`config.mk`:
```
export PLATFORM = asap7
export DESIGN_NAME = dbc_bank_flat
export DESIGN_NICKNAME = d
export VERILOG_FILES = /design/src/rtl/dbc_pkg.sv /design/src/rtl/dbc_if.sv /design/src/rtl/dbc_chan.sv /design/src/rtl/dbc_bank.sv /design/src/flat_wrapper.sv
export SDC_FILE = /design/constraint.sdc
export NUM_CORES = 1
export LEC_CHECK = 0
export BUFFER_PORTS_ARGS = -buffer_cell BUFx2_ASAP7_75t_R
export CORE_ASPECT_RATIO = 0.75
export CORE_MARGIN = 1
export CORE_UTILIZATION = 50
export CORNER = BC
export CTS_BUF_LIST = BUFx4_ASAP7_75t_R
export DETAILED_ROUTE_END_ITERATION = 12
export GPL_TIMING_DRIVEN = 0
export PLACE_DENSITY = 0.69
export SYNTH_ARGS = -nofsm -noshare
export SYNTH_HDL_FRONTEND = slang
export SYNTH_SLANG_ARGS = --single-unit
```
`constraint.sdc`:
```
# times in ps, capacitances in fF
create_clock -name clk -period 340 [get_ports clk]
set_input_delay 34 -clock clk [delete_from_list [all_inputs] [get_ports clk]]
set_output_delay 34 -clock clk [all_outputs]
set_load 0.5 [all_outputs]
```
`src/rtl/dbc_pkg.sv`:
```
// dbc_pkg: shared state encoding and width/limit helpers for the debouncer bank
package dbc_pkg;
  typedef logic [1:0] state_t;
  localparam state_t S_ZERO        = 2'd0;
  localparam state_t S_ZERO_TO_ONE = 2'd1;
  localparam state_t S_ONE         = 2'd2;
  localparam state_t S_ONE_TO_ZERO = 2'd3;
  // counter width able to hold 0..n-1, never narrower than one bit
  function automatic int cnt_w(input int n);
    return (n <= 2) ? 1 : $clog2(n);
  endfunction
  // stable window in cycles
  function automatic int dbc_limit(input int clk_freq, input int hz);
    return clk_freq / hz;
  endfunction
endpackage

```
`src/rtl/dbc_if.sv`:
```
// dbc_if: debouncer bank pin bundle
// signal_i raw inputs; signal_o debounced levels; rise_o/fall_o edge pulses; repeat_o auto-repeat pulses
interface dbc_if #(parameter int CHANNELS = 4);
  logic [CHANNELS-1:0] signal_i;
  logic [CHANNELS-1:0] signal_o;
  logic [CHANNELS-1:0] rise_o;
  logic [CHANNELS-1:0] fall_o;
  logic [CHANNELS-1:0] repeat_o;
  modport master (output signal_i, input signal_o, rise_o, fall_o, repeat_o);
  modport slave (input signal_i, output signal_o, rise_o, fall_o, repeat_o);
endinterface

```
`src/rtl/dbc_chan.sv`:
```
// dbc_chan: one debounce channel (synchroniser, 4-state FSM, stable-window timer, optional auto-repeat)
// clk/rst (async, active-high); sig_i raw input; sig_o level; rise_o/fall_o/repeat_o one-cycle pulses
// Auto-repeat is built only when DBC_REPEAT_EN is defined.
module dbc_chan import dbc_pkg::*; #(
  parameter int   LIMIT         = 10,
  parameter int   REPEAT_CYCLES = 20,
  parameter logic INIT          = 1'b0
) (
  input  logic clk,
  input  logic rst,
  input  logic sig_i,
  output logic sig_o,
  output logic rise_o,
  output logic fall_o,
  output logic repeat_o
);
  localparam int TW = cnt_w(LIMIT);
  localparam state_t S_INIT = INIT ? S_ONE : S_ZERO;
  if (REPEAT_CYCLES < 2) begin : g_bad_rep
    $error("dbc_chan: REPEAT_CYCLES must be >= 2");
  end
  logic sync1, sync2, expire, to_one, to_zero, in_trans;
  state_t state, state_n;
  logic [TW-1:0] timer;
  // a revert of sync2 takes priority over timer expiry, so the window restarts cleanly
  always_comb begin
    expire   = timer == TW'(LIMIT - 1);
    in_trans = state == S_ZERO_TO_ONE || state == S_ONE_TO_ZERO;
    state_n  = state == S_ZERO        ? (sync2 ? S_ZERO_TO_ONE : S_ZERO) :
               state == S_ZERO_TO_ONE ? (!sync2 ? S_ZERO : expire ? S_ONE : S_ZERO_TO_ONE) :
               state == S_ONE         ? (sync2 ? S_ONE : S_ONE_TO_ZERO) :
                                        (sync2 ? S_ONE : expire ? S_ZERO : S_ONE_TO_ZERO);
    to_one   = state == S_ZERO_TO_ONE && state_n == S_ONE;
    to_zero  = state == S_ONE_TO_ZERO && state_n == S_ZERO;
  end
  always_ff @(posedge clk or posedge rst)
    if (rst) begin
      sync1  <= INIT;
      sync2  <= INIT;
      state  <= S_INIT;
      timer  <= '0;
      sig_o  <= INIT;
      rise_o <= 1'b0;
      fall_o <= 1'b0;
    end else begin
      sync1  <= sig_i;
      sync2  <= sync1;
      state  <= state_n;
      timer  <= (in_trans && state_n == state) ? timer + 1'b1 : '0;
      sig_o  <= state_n == S_ONE || state_n == S_ONE_TO_ZERO;
      rise_o <= to_one;
      fall_o <= to_zero;
    end
`ifdef DBC_REPEAT_EN
  localparam int RW = cnt_w(REPEAT_CYCLES);
  logic [RW-1:0] rcnt;
  logic held, rwrap;
  // held excludes the rise edge (state still S_ZERO_TO_ONE) and the fall edge
  always_comb begin
    held  = (state == S_ONE || state == S_ONE_TO_ZERO) && !to_zero;
    rwrap = rcnt == RW'(REPEAT_CYCLES - 1);
  end
  always_ff @(posedge clk or posedge rst)
    if (rst) begin
      rcnt     <= '0;
      repeat_o <= 1'b0;
    end else begin
      rcnt     <= (!held || rwrap) ? '0 : rcnt + 1'b1;
      repeat_o <= held && rwrap;
    end
`else
  assign repeat_o = 1'b0;
`endif
endmodule

```
`src/rtl/dbc_bank.sv`:
```
// dbc_bank: CHANNELS independent debouncers behind a dbc_if slave port
// clk; rst async active-high; bus: signal_i in, signal_o/rise_o/fall_o/repeat_o out
// Optional feature macro: DBC_REPEAT_EN (auto-repeat). The bus CHANNELS must equal this CHANNELS.
module dbc_bank import dbc_pkg::*; #(
  parameter int                  CHANNELS      = 4,
  parameter int                  CLK_FREQ      = 100000000,
  parameter int                  DEBOUNCE_HZ   = 1000,
  parameter logic [CHANNELS-1:0] INIT          = '0,
  parameter int                  REPEAT_CYCLES = 25000000
) (
  input logic clk,
  input logic rst,
  dbc_if.slave bus
);
  localparam int LIMIT = dbc_limit(CLK_FREQ, DEBOUNCE_HZ);
  if (CHANNELS < 1) begin : g_bad_ch
    $error("dbc_bank: CHANNELS must be >= 1");
  end
  if (LIMIT < 2) begin : g_bad_lim
    $error("dbc_bank: CLK_FREQ/DEBOUNCE_HZ must be >= 2");
  end
  for (genvar c = 0; c < CHANNELS; c++) begin : g_ch
    dbc_chan #(
      .LIMIT(LIMIT),
      .REPEAT_CYCLES(REPEAT_CYCLES),
      .INIT(INIT[c])
    ) u_chan (
      .clk(clk),
      .rst(rst),
      .sig_i(bus.signal_i[c]),
      .sig_o(bus.signal_o[c]),
      .rise_o(bus.rise_o[c]),
      .fall_o(bus.fall_o[c]),
      .repeat_o(bus.repeat_o[c])
    );
  end
endmodule

```
`src/flat_wrapper.sv`:
```
// flat-port wrapper written by rule: the top's interface ports become plain ports
module dbc_bank_flat import dbc_pkg::*;
#(
  parameter int                  CHANNELS      = 4,
  parameter int                  CLK_FREQ      = 100000000,
  parameter int                  DEBOUNCE_HZ   = 1000,
  parameter logic [CHANNELS-1:0] INIT          = '0,
  parameter int                  REPEAT_CYCLES = 25000000
)
  (clk, rst, bus_signal_i, bus_signal_o, bus_rise_o, bus_fall_o, bus_repeat_o);
  dbc_if #(.CHANNELS(CHANNELS)) bus_i ();
  input logic clk;
  input logic rst;
  input wire logic [$bits(bus_i.signal_i)-1:0] bus_signal_i;
  output wire logic [$bits(bus_i.signal_o)-1:0] bus_signal_o;
  output wire logic [$bits(bus_i.rise_o)-1:0] bus_rise_o;
  output wire logic [$bits(bus_i.fall_o)-1:0] bus_fall_o;
  output wire logic [$bits(bus_i.repeat_o)-1:0] bus_repeat_o;
  assign bus_i.signal_i = bus_signal_i;
  assign bus_signal_o = bus_i.signal_o;
  assign bus_rise_o = bus_i.rise_o;
  assign bus_fall_o = bus_i.fall_o;
  assign bus_repeat_o = bus_i.repeat_o;
  dbc_bank #(.CHANNELS(CHANNELS), .CLK_FREQ(CLK_FREQ), .DEBOUNCE_HZ(DEBOUNCE_HZ), .INIT(INIT), .REPEAT_CYCLES(REPEAT_CYCLES)) u_core (.clk(clk), .rst(rst), .bus(bus_i));
endmodule
```
==> results by group, run 1 <==
Outcome
  • Status: complete, no violations

Global routing
  • Total GRT Usage: 0.07463
  • Grt ovf: 0
  • First-pass GRT wire length: about 1900 µm
  • Pin count of the biggest net entering global routing: 34
  • Vias in the first global route: about 4000

Pwr
  • Pint: approximately 0.34 mW
  • Peak VDD IR: between 2 and 3 mV
  • Sequential group share of total power: 0.474
  • Power Dens Cells: between 6000 and 7000 nW/µm²
  • P_sw: ~0.17 mW
  • Net Sw Frac: 0.3293
  • Combinational share of power: 0.084
  • Leakage power: about 35 nW
  • Clock Power Share: 0.442

Worst setup path
  • CP Launch Type: flop
  • Critical path class: flop to flop
  • Worst Reg-to-Reg Cells: 6
  • Critical-path cell list: OR5x1 > BUFx3 > OR4x1 > BUFx2 > XOR2x2 > AND3x1
  • CP max FO: 10
  • Critical path buffers and inverters: 2
  • Required @ worst endpoint: between 300 and 400 ps
  • CP arrival: about 260 ps
  • Critical Path Sink: u_core.g_ch[1].u_chan.timer[12]$_DFF_PP0_
  • Critical Path Max Stage Delay: between 50 and 60 ps
  • Cell depth of the worst setup path: 6
  • Worst Setup SP: u_core.g_ch[1].u_chan.timer[0]$_DFF_PP0_
  • Register-to-register setup slack: between 100 and 150 ps
  • Reg-to-reg startpoint: u_core.g_ch[1].u_chan.timer[0]$_DFF_PP0_
  • Worst flop-to-flop path endpoint: u_core.g_ch[1].u_chan.timer[12]$_DFF_PP0_
  • CP top delay family: simple AND/OR/NAND/NOR gates
  • Critical path's slowest cell: DFFASRHQNx1
  • Crit end category: flop

Synthesis
  • Post-Synthesis Cells: 442
  • Most used DFF post-synth: DFFASRHQNx1
  • Synth area leader: DFFASRHQNx1
  • Most common cell in the netlist: DFFASRHQNx1
  • Area contributors post-synth: DFFASRHQNx1, OAI21x1, AND4x1, AND3x1, OR4x1
  • Post-synth ARST share: 1.000
  • Synth cell types: 29
  • Yosys top cell area share: 0.5141
  • Sequential-to-total area share from yosys stat: 0.5141
  • Post-synth top cells: DFFASRHQNx1, INVx1, AND3x1
  • Post-Syn Area: roughly 68 µm²
  • Yosys reg bits: slightly above 90
  • Post-synthesis average cell area: between 0.15 and 0.2 µm²
  • Ys Warns: 1

STA
  • Skew final: ~4.8 ps
  • Count of final hold-check violations: 0
  • Min setup slack post-route: ~120 ps
  • Slew Limit Headroom: 0.6643
  • FMAX: 4479 MHz
  • Worst Tran Pin Value: between 100 and 150 ps
  • Setup tns final: 0 ps
  • Crit share post-route: 0.6567
  • Endpoints failing setup: 0
  • Tmin final: 223.3 ps
  • RSZ-0062 raised after global routing: false
  • Fin. max-slew vios: 0

Floorplanning
  • Die Y: about 12 µm
  • Num rows: 37
  • Die area: 186.8 µm²
  • Initial Util: 0.5071
  • Die W: 15.45 µm
  • I/O Pins: 22
  • Core Footprint: around 130 µm²

Clock tree
  • Clk sink count: 92
  • Root Buffer: BUFx4
  • PostCTS Resize Cnt: 0
  • Clock latency on the worst-skew pair: ~50 ps
  • TritonCTS clock tree: done
  • Num CTS Buffers: 9
  • Clk buf depth: 2
  • CTS clock-pin slew for the worst setup and hold paths: between 20 and 25 ps
  • H-tree levels: 3

Final layout
  • Antenna diode count: 0
  • Share of layout cells above drive strength 1: 0.2556
  • Area occupied by multi-input gates: 27.94 µm²
  • # fillers: between 600 and 700
  • Area growth, synth to finish: 15.17%
  • Register area: around 35 µm²
  • Fin nets: 580

Placement
  • Number of port buffers: 17
  • Worst slack, placed: 120.6 ps
  • RePlAce Congestion: about 0.53
  • Hpwl dp: between 700 and 800 µm

Route
  • Initial DRC count: ~110
  • Wire per inst: ~1.7 µm
  • Post-Route WL: roughly 1100 µm
  • DRC: 0
  • DR vias: ~4400
  • First drt pass iteration count: 4
  • Vias/cell: 6.793
  • Routed Antenna Nets: 0

Min path
  • HP Class: input port to async pin

Job
  • Max-cap check violation count: 0
==> logic make-up (layout without fill, tap and decap cells) <==
logic type	count (synthesis)	in the layout	synth area share
and+or+nand+nor	196	196	0.2802
DFF	92	92	0.5141
buffers and inverters	84	127	0.07286
AOI/OAI and AO/OA	46	46	0.07952
xor gates and xnor gates	22	22	0.05201
other	2	96	0.001289
==> power groups by stage <==
| stage | sequential, mW | combinational (mW) | clock [mW] |
|---|---|---|---|
| final | 0.243 | 0.0430 | 0.227 |
| after CTS | 0.244 | 0.0429 | 0.231 |
| after floorplan | 0.251 | 0.0329 | 0 |
| after detailed placement | 0.251 | 0.0408 | 0 |
| after global placement | 0.251 | 0.0371 | 0 |
| after global routing | 0.244 | 0.0461 | 0.241 |
==> per-layer routing <==
| layer | part of all wire | up-vias | global-route usage | wire length [µm] |
|---|---|---|---|---|
| M1 | - | 1686 | - | - |
| M2 | 0.40 | 2526 | 0.1815 | 439 |
| M3 | 0.50 | 204 | 0.1468 | 550 |
| M4 | 0.077 | 20 | 0.02102 | 84 |
| M5 | 0.016 | 0 | 0.01782 | 18 |
| M6 | 0 | 0 | 0 | 0 |
| M7 | 0 | - | 0 | 0 |
==> stage by stage <==
stage	hold slack [ps]	instance area [µm²]	power, mW	utilization	instances
6_report	3.043	78.13	0.5132	0.5840	653
5_1_grt	2.029	78.13	0.5309	0.5840	653
4_1_cts	3.984	78.13	0.5173	0.5840	653
3_5_place_dp	31.39	76.01	0.2919	0.5681	629
3_3_place_gp	31.14	75.35	0.2886	0.5632	627
2_1_floorplan	24.03	71.95	0.2838	-	536
==> worst min path at each step <==
stage | from | endpoint | slack, ps | cells after the start
after global placement | u_core.g_ch[1].u_chan.sync1$_DFF_PP0_ | u_core.g_ch[1].u_chan.sync2$_DFF_PP0_ | 31 | 1
after detailed placement | u_core.g_ch[0].u_chan.sync1$_DFF_PP0_ | u_core.g_ch[0].u_chan.sync2$_DFF_PP0_ | 31 | 1
after CTS | bus_signal_i[1] | u_core.g_ch[1].u_chan.sync1$_DFF_PP0_ | 4 | 3
after floorplan | bus_signal_i[0] | u_core.g_ch[0].u_chan.sync1$_DFF_PP0_ | 24 | 0
after global routing | bus_signal_i[1] | u_core.g_ch[1].u_chan.sync1$_DFF_PP0_ | 2 | 3
final | rst | u_core.g_ch[2].u_chan.timer[9]$_DFF_PP0_ | 3 | 2
==> layout by cell type (no fill, tap or decap) <==
cell type	Yosys	layout
AO31x2	1	1
AND5x1	1	1
DFFASRHQNx1	92	92
NAND2x1	21	21
TIELOx1	1	4
NOR2x1	9	9
INVx1	52	51
OA31x2	1	1
XNOR2x2	8	8
INVx2	0	3
BUFx3	3	3
AND3x2	5	5
AND2x4	5	5
OA21x2	7	7
NOR3x1	4	4
AO21x1	3	3
OAI21x1	27	27
AND4x1	30	30
OR3x1	26	26
BUFx6f	4	4
AND2x2	8	8
OA211x2	7	7
OR4x1	25	25
OR3x2	2	2
TIEHIx1	1	92
OR5x1	12	12
AND3x1	34	34
OR2x2	14	14
BUFx4	0	12
INVx5	0	2
XOR2x2	14	14
BUFx16f	0	2
BUFx2	25	50
==> what timing repair did <==
action	4_1_cts	5_1_grt
endpoints found under the hold margin	4	0
hold buffers	8	0
setup buffers	0	0
==> registers in the layout (all words and copies together), names as in the netlist <==
signal and cells:
u_core.g_ch.u_chan.state 4, u_core.g_ch.u_chan.sync2 4, u_core.g_ch.u_chan.sync1 4, u_core.g_ch.u_chan.sig_o 4
u_core.g_ch.u_chan.timer 68, u_core.g_ch.u_chan.fall_o 4, u_core.g_ch.u_chan.rise_o 4
==> cell type report <==
class,count,area share
plain buffers,32,0.03415
flip-flops and latches,92,0.4464
tie cells,96,0.05374
inverters,52,0.02930
repair buffers,27,0.03154
clock buffers,12,0.01567
well taps,74,0.02762
multi-input cells,264,0.3575
clock inverters,4,0.004105
(Power assumes the default switching activity.)
==> run 2, diff against run 1 <==
Settings changed: ABC_AREA set to 1, PLACE_DENSITY 0.69 to 0.71.
Clock period 340 ps to 180 ps, I/O delays scaled along.
==> run 2 against run 1 <==
Net effect: the flow now finishes with violations (negative setup slack); synthesized area rose by 17%; global-route usage fell by 0.21 points; clock skew fell by 1.0 ps; clock-buffer cell count fell by 1; utilization rose by 3.0 points; clock power rose by 87%; die area rose by 15%; hold slack improved by 0.97 ps; critical path type unchanged; critical endpoint is now u_core.g_ch[2].u_chan.timer[6]$_DFF_PP0_; largest cell class is now multi-input gates.
==> results by group, run 2 <==
Floorplanning
  • Core Footprint: 156.9 µm² (+17%)
  • Die W: 16.56 µm (+7.2%)
  • Die Y: 12.92 µm (+6.9%)
  • I/O Pins: 22 (unchanged)
  • Initial Util: 0.5065 (-0.0005810)
  • Die area: 213.9 µm² (+15%)
  • Num rows: 40 (+8.1%)

Placement
  • Hpwl dp: 836.2 µm (+6.8%)
  • RePlAce Congestion: 0.5547 (+3.9%)
  • Dpl cells: 759 (+21%)
  • Worst slack, placed: -10.51 ps (-131.1 ps)
  • Number of port buffers: 17 (unchanged)

STA
  • Crit share post-route: 1.001 (+0.3439)
  • Slew Limit Headroom: 0.7891 (+0.1248)
  • Worst Tran Pin Value: 67.48 ps (-39.95 ps)
  • Endpoints failing setup: 1 (+1)
  • Min setup slack post-route: -0.1041 ps (-116.8 ps)
  • Tmin final: 180.1 ps (-43.16 ps)
  • Skew final: 3.751 ps (-1.038 ps)
  • Fin. max-slew vios: 0 (unchanged)
  • RSZ-0062 raised after global routing: true
  • FMAX: 5552 MHz (+24%)
  • Count of final hold-check violations: 0 (unchanged)

Worst setup path
  • CP top delay family: simple AND/OR/NAND/NOR gates
  • Critical path's slowest cell: DFFASRHQNx1
  • Required @ worst endpoint: 216 ps (-161 ps)
  • Critical Path Max Stage Delay: 53 ps (-3 ps)
  • CP max FO: 5 (-5)
  • Register-to-register setup slack: -0.1 ps (-117 ps)
  • Critical path class: flop to flop
  • Cell depth of the worst setup path: 6 (unchanged)
  • Critical path buffers and inverters: 1 (-1)
  • Crit end category: flop
  • CP Launch Type: flop
  • Worst flop-to-flop path endpoint: u_core.g_ch[2].u_chan.timer[6]$_DFF_PP0_
  • Critical Path Sink: u_core.g_ch[2].u_chan.timer[6]$_DFF_PP0_
  • Worst Setup SP: u_core.g_ch[2].u_chan.timer[16]$_DFF_PP0_
  • Worst Reg-to-Reg Cells: 6 (unchanged)
  • Critical-path cell list: NOR2x1 > NAND2x1 > NOR3x1 > AOI21x1 > BUFx3 > AND3x1
  • CP arrival: 216 ps (-45 ps)
  • Reg-to-reg startpoint: u_core.g_ch[2].u_chan.timer[16]$_DFF_PP0_

Pwr
  • Clock Power Share: 0.429 (-0.013)
  • Peak VDD IR: 4.691 mV (+62%)
  • Combinational share of power: 0.107 (+0.023)
  • Leakage power: 50.52 nW (+44%)
  • Power Dens Cells: 10260 nW/µm² (+56%)
  • Net Sw Frac: 0.3447 (+0.01542)
  • P_sw: 0.3404 mW (+100%)
  • Total power: 0.9875 mW (+92%)
  • Sequential group share of total power: 0.463 (-0.011)
  • Pint: 0.6471 mW (+88%)

Clock tree
  • TritonCTS clock tree: done
  • Root Buffer: BUFx4
  • Clock latency on the worst-skew pair: 49 ps (about the same)
  • Clk buf depth: 2 (unchanged)
  • Num CTS Buffers: 9 (unchanged)
  • Clk sink count: 92 (unchanged)
  • CTS clock-pin slew for the worst setup and hold paths: 21 ps (about the same)
  • H-tree levels: 3 (unchanged)

Global routing
  • Vias in the first global route: 4676 (+17%)
  • Grt ovf: 0 (unchanged)
  • Pin count of the biggest net entering global routing: 93 (+170%)
  • First-pass GRT wire length: 2067 µm (+11%)
  • Total GRT Usage: 0.07248 (-0.002148)

Route
  • First drt pass iteration count: 4 (unchanged)
  • DR WL M3: 630 µm (+15%)
  • WL M2: 509 µm (+16%)
  • Routed Antenna Nets: 0 (unchanged)
  • Initial DRC count: 77 (-29%)
  • Wire per inst: 1.442 µm (-14%)
  • Vias/cell: 5.787 (-15%)
  • Post-Route WL: 1226 µm (+12%)
  • DRC: 0 (unchanged)
  • M4 routed WL: 74 µm (-12%)
  • DR vias: 4919 (+11%)
  • Top sig layer: M5

Final layout
  • Top reg by flops: u_core.g_ch.u_chan.timer
  • Max reg flops: 68 (unchanged)
  • Antenna diode count: 0 (unchanged)
  • Final design utilization: 0.6137 (+0.02964)
  • Non-Filler Instances: 850 (+30%)
  • Share of layout cells above drive strength 1: 0.3247 (+0.06906)
  • Most frequent cells in the layout: DFFASRHQNx1, TIEHIx1, NOR2x1, INVx1, NAND2x1
  • Area growth, synth to finish: 21.16%
  • Fin nets: 772 (+33%)

Synthesis
  • Most used DFF post-synth: DFFASRHQNx1
  • Post-Synthesis Cells: 568 (+29%)
  • Yosys top cell area share: 0.4389 (-0.07518)
  • Post-synthesis average cell area: 0.1399 µm² (-8.9%)
  • Post-Syn Area: 79.46 µm² (+17%)
  • Synth area leader: DFFASRHQNx1
  • Synth cell types: 30 (+3.4%)
  • Most common cell in the netlist: DFFASRHQNx1
  • Area contributors post-synth: DFFASRHQNx1, NOR2x1, NAND2x1, AND2x2, INVx1
  • Ys Warns: 1 (unchanged)
  • Post-synth ARST share: 1.000 (unchanged)
  • Sequential-to-total area share from yosys stat: 0.4389 (-0.07518)
  • Post-synth top cells: DFFASRHQNx1, NOR2x1, INVx1
  • Yosys reg bits: 92 (unchanged)

Outcome
  • Failing checks: negative setup slack
  • Status: finished, violations left

Job
  • Max-cap check violation count: 0 (unchanged)

Min path
  • HP Class: input port to async pin
## run 2: worst min-delay path: cells and delay by family
family	cells	cell delay, ps
buf+inv	4	61
## run 2: cell families (layout without fill, tap and decap cells)
logic type	Yosys count	after routing	share of synthesized area
buffers and inverters	112	220	0.07339
AO/OA/AOI/OAI	51	51	0.07321
other	2	96	0.001101
AND/OR/NAND/NOR	286	286	0.3629
XOR/XNOR	25	25	0.05046
flip-flops	92	92	0.4389
## run 2: power by group through the flow
stage | logic [mW] | registers, mW | clock network, mW
after floorplan | 0.0735 | 0.472 | 0
after global placement | 0.0823 | 0.473 | 0
after detailed placement | 0.0828 | 0.473 | 0
after CTS | 0.0951 | 0.458 | 0.433
after global routing | 0.113 | 0.458 | 0.455
final | 0.106 | 0.457 | 0.424
## run 2: per-stage QoR
step                setup TNS (ps)  hold WS [ps]  area (µm²)
CTS                              0        0.1217       92.17
global placement            -114.4         19.03       87.16
finish                     -0.1041         4.015       96.27
floorplan                        0         8.028       83.59
detailed placement          -154.7         19.12       87.16
global route                -81.44         2.921       96.27
## run 2: routing by layer
layer / track usage / vias up
M4: 0.02725 / 19
M5: 0.01050 / 0
M7: 0 / -
M1: - / 2006
M6: 0 / 0
M2: 0.1670 / 2729
M3: 0.1492 / 165
## run 2: how the worst min path moves through the flow
stage | cells past startpoint | startpoint | to | slack [ps]
after CTS | 4 | bus_signal_i[0] | u_core.g_ch[0].u_chan.sync1$_DFF_PP0_ | 0.1
after global placement | 1 | bus_signal_i[3] | u_core.g_ch[3].u_chan.sync1$_DFF_PP0_ | 19
final | 4 | rst | u_core.g_ch[3].u_chan.rise_o$_DFF_PP0_ | 4
after floorplan | 0 | bus_signal_i[0] | u_core.g_ch[0].u_chan.sync1$_DFF_PP0_ | 8
after global routing | 4 | rst | u_core.g_ch[2].u_chan.sync2$_DFF_PP0_ | 3
after detailed placement | 1 | bus_signal_i[1] | u_core.g_ch[1].u_chan.sync1$_DFF_PP0_ | 19
## run 2: what timing repair did
item                       in CTS  in global routing
hold buffers                   13                  5
resized for setup               5                 11
pin swaps                      11                 20
cloned                          0                  1
setup endpoints to repair      50                 49
hold endpoints to repair        4                 22
setup buffers                  27                 28
## run 2: cell type report
class	count	area, µm²
multi-input cells	362	39.07
fillers	855	60.61
plain buffers	23	1.968
well taps	80	2.333
clock buffers	11	1.123
inverters	89	4.039
repair buffers	93	8.325
clock inverters	4	0.3353
flip-flops and latches	92	34.88
tie cells	96	4.199
==> run 3, diff against run 2 <==
Settings changed: CTS_BUF_LIST BUFx4_ASAP7_75t_R to unset.
==> run 3 against run 2 <==
Net effect: highest routed layer unchanged; the flow now finishes without violations; first-iteration DRC count up 16%; largest cell class unchanged; worst setup slack better by 0.53 ps; cell count up 0.12%; critical path type unchanged; hold slack better by 0.99 ps; largest power group unchanged.
==> results by group, run 3 (synthesis gave the netlist of run 2 again) <==
STA
  • Endpoints failing setup: 0 (-1)
  • Crit share post-route: 0.9976 (-0.002942)
  • Slew Limit Headroom: 0.7879 (-0.001236)
  • Tmin final: 179.6 ps (-0.5295 ps)
  • Count of final hold-check violations: 0 (unchanged)
  • FMAX: 5569 MHz (+0.30%)
  • Skew final: 3.907 ps (+0.1569 ps)
  • RSZ-0062 raised after global routing: true
  • Hold slack: 5.002 ps (+0.9874 ps)
  • Setup tns final: 0 ps (+0.1041 ps)
  • Worst Tran Pin Value: 67.87 ps (+0.3955 ps)
  • Fin. max-slew vios: 0 (unchanged)

Final layout
  • Antenna diode count: 0 (unchanged)
  • # fillers: 853 (-0.23%)
  • Fin nets: 773 (+0.13%)
  • Register area: 34.88 µm² (unchanged)
  • Area growth, synth to finish: 21.34%
  • Area occupied by multi-input gates: 39.07 µm² (unchanged)
  • Non-Filler Instances: 851 (+0.12%)
  • Final design utilization: 0.6146 (+0.0009290)
  • Most frequent cells in the layout: DFFASRHQNx1, TIEHIx1, NOR2x1, INVx1, NAND2x1
  • Share of layout cells above drive strength 1: 0.3256 (+0.0008759)
  • Top reg by flops: u_core.g_ch.u_chan.timer
  • Max reg flops: 68 (unchanged)

Clock tree
  • Clk buf depth: 2 (unchanged)
  • Clk sink count: 92 (unchanged)
  • CTS clock-pin slew for the worst setup and hold paths: 20 ps (about the same)
  • TritonCTS clock tree: done
  • Num CTS Buffers: 9 (unchanged)
  • Root Buffer: BUFx4
  • H-tree levels: 3 (unchanged)
  • Clock latency on the worst-skew pair: 49 ps (about the same)

Global routing
  • Vias in the first global route: 4665 (-0.24%)
  • Pin count of the biggest net entering global routing: 93 (unchanged)
  • Total GRT Usage: 0.07238 (-0.00009773)
  • Grt ovf: 0 (unchanged)
  • First-pass GRT wire length: 2063 µm (-0.19%)

Worst setup path
  • Reg-to-reg startpoint: u_core.g_ch[2].u_chan.timer[6]$_DFF_PP0_
  • Critical path's slowest cell: DFFASRHQNx1
  • Worst flop-to-flop path endpoint: u_core.g_ch[2].u_chan.timer[6]$_DFF_PP0_
  • CP max FO: 5 (unchanged)
  • CP Launch Type: flop
  • Crit end category: flop
  • Critical path class: flop to flop
  • CP top delay family: flip-flops
  • Critical Path Max Stage Delay: 54 ps (about the same)
  • Register-to-register setup slack: 0.4 ps (about the same)
  • CP arrival: 218 ps (+2 ps)
  • Required @ worst endpoint: 218 ps (+2 ps)
  • Critical path buffers and inverters: 2 (+1)
  • Critical-path cell list: INVx1 > NOR2x1 > NAND2x1 > NOR3x1 > AOI21x1 > BUFx3 > AND3x1
  • Worst Reg-to-Reg Cells: 7 (+1)

Route
  • Routed Antenna Nets: 0 (unchanged)
  • First drt pass iteration count: 4 (unchanged)
  • Post-Route WL: 1219 µm (-0.57%)
  • Vias/cell: 5.752 (-0.60%)
  • Initial DRC count: 89 (+16%)
  • Wire per inst: 1.432 µm (-0.69%)
  • DRC: 0 (unchanged)
  • DR vias: 4895 (-0.49%)

Placement
  • RePlAce Congestion: 0.5547 (unchanged)
  • Hpwl dp: 836.2 µm (unchanged)
  • Number of port buffers: 17 (unchanged)
  • Dpl cells: 759 (unchanged)

Pwr
  • Peak VDD IR: 4.687 mV (about the same)
  • Power Dens Cells: 10350 nW/µm² (+0.91%)
  • Total power: 0.9980 mW (+1.1%)
  • Leakage power: 50.64 nW (+0.24%)

Floorplanning
  • I/O Pins: 22 (unchanged)
  • Core Footprint: 156.9 µm² (unchanged)
  • Num rows: 40 (unchanged)
  • Initial Util: 0.5065 (unchanged)
  • Die Y: 12.92 µm (unchanged)
  • Die W: 16.56 µm (unchanged)
  • Die area: 213.9 µm² (unchanged)

Job
  • Max-cap check violation count: 0 (unchanged)

Outcome
  • Status: complete, no violations

Min path
  • HP Class: input port to async pin
==> run 3: changes by cell type in the layout (fill, tap and decap cells not counted) <==
| cell | before | now |
|---|---|---|
| BUFx4 | 11 | 9 |
| INVx2 | 11 | 10 |
| BUFx2 | 54 | 56 |
| BUFx8 | 0 | 1 |
| BUFx3 | 52 | 53 |
==> run 3: per-layer routing <==
| metal | routed length, µm | track usage | up-vias |
|---|---|---|---|
| M1 | - | - | 2008 |
| M2 | 510 | 0.1670 | 2722 |
| M3 | 628 | 0.1484 | 151 |
| M4 | 68 | 0.02725 | 14 |
| M5 | 11 | 0.01108 | 0 |
| M6 | 0 | 0 | 0 |
| M7 | 0 | 0 | - |
==> run 3: report_power, final <==
group	internal (mW)	switching [mW]
logic	0.0379	0.0690
clock network	0.170	0.263
registers	0.451	0.00690
total	0.659	0.339
==> run 3: how the worst max path moves through the flow <==
stage,start,endpoint,slack (ps),depth (start not counted)
2_1_floorplan,u_core.g_ch[2].u_chan.timer[4]$_DFF_PP0_,u_core.g_ch[2].u_chan.timer[13]$_DFF_PP0_,2,6
3_3_place_gp,u_core.g_ch[1].u_chan.timer[0]$_DFF_PP0_,u_core.g_ch[1].u_chan.timer[12]$_DFF_PP0_,-9,7
3_5_place_dp,u_core.g_ch[1].u_chan.timer[0]$_DFF_PP0_,u_core.g_ch[1].u_chan.timer[12]$_DFF_PP0_,-11,7
4_1_cts,u_core.g_ch[0].u_chan.timer[8]$_DFF_PP0_,u_core.g_ch[0].u_chan.timer[1]$_DFF_PP0_,0.1,7
5_1_grt,u_core.g_ch[2].u_chan.timer[6]$_DFF_PP0_,u_core.g_ch[2].u_chan.timer[15]$_DFF_PP0_,-6,8
6_report,u_core.g_ch[2].u_chan.timer[6]$_DFF_PP0_,u_core.g_ch[2].u_chan.timer[6]$_DFF_PP0_,0.4,7
==> run 3: area by class of cell <==
type                            count  area share
Clock buffer                       12     0.01285
Multi-Input combinational cell    362      0.4053
Clock inverter                      3    0.002873
Tie cell                           96     0.04355
Tap cell                           80     0.02419
Inverter                           89     0.04189
Buffer                             23     0.02041
Timing Repair Buffer               94     0.08725
Sequential cell                    92      0.3617
==> run 3: through the flow <==
step	instance area, µm²	worst slack, ps
final	96.42	0.4254
after detailed placement	87.16	-10.51
after global placement	87.16	-8.674
after global routing	96.42	-6.404
after floorplan	83.59	2.271
after CTS	92.23	0.09884
==> run 3: tightest hold or removal path, delay by kind of cell <==
kind,cells,cell delay (ps)
buffers and inverters,4,61
==> run 3: timing repair <==
action | CTS | global route
gates cloned | 0 | 1
setup buffers | 27 | 29
hold endpoints to repair | 4 | 22
hold buffers | 13 | 5
pin swaps | 11 | 21
gates resized for setup | 5 | 11
setup endpoints to repair | 50 | 49
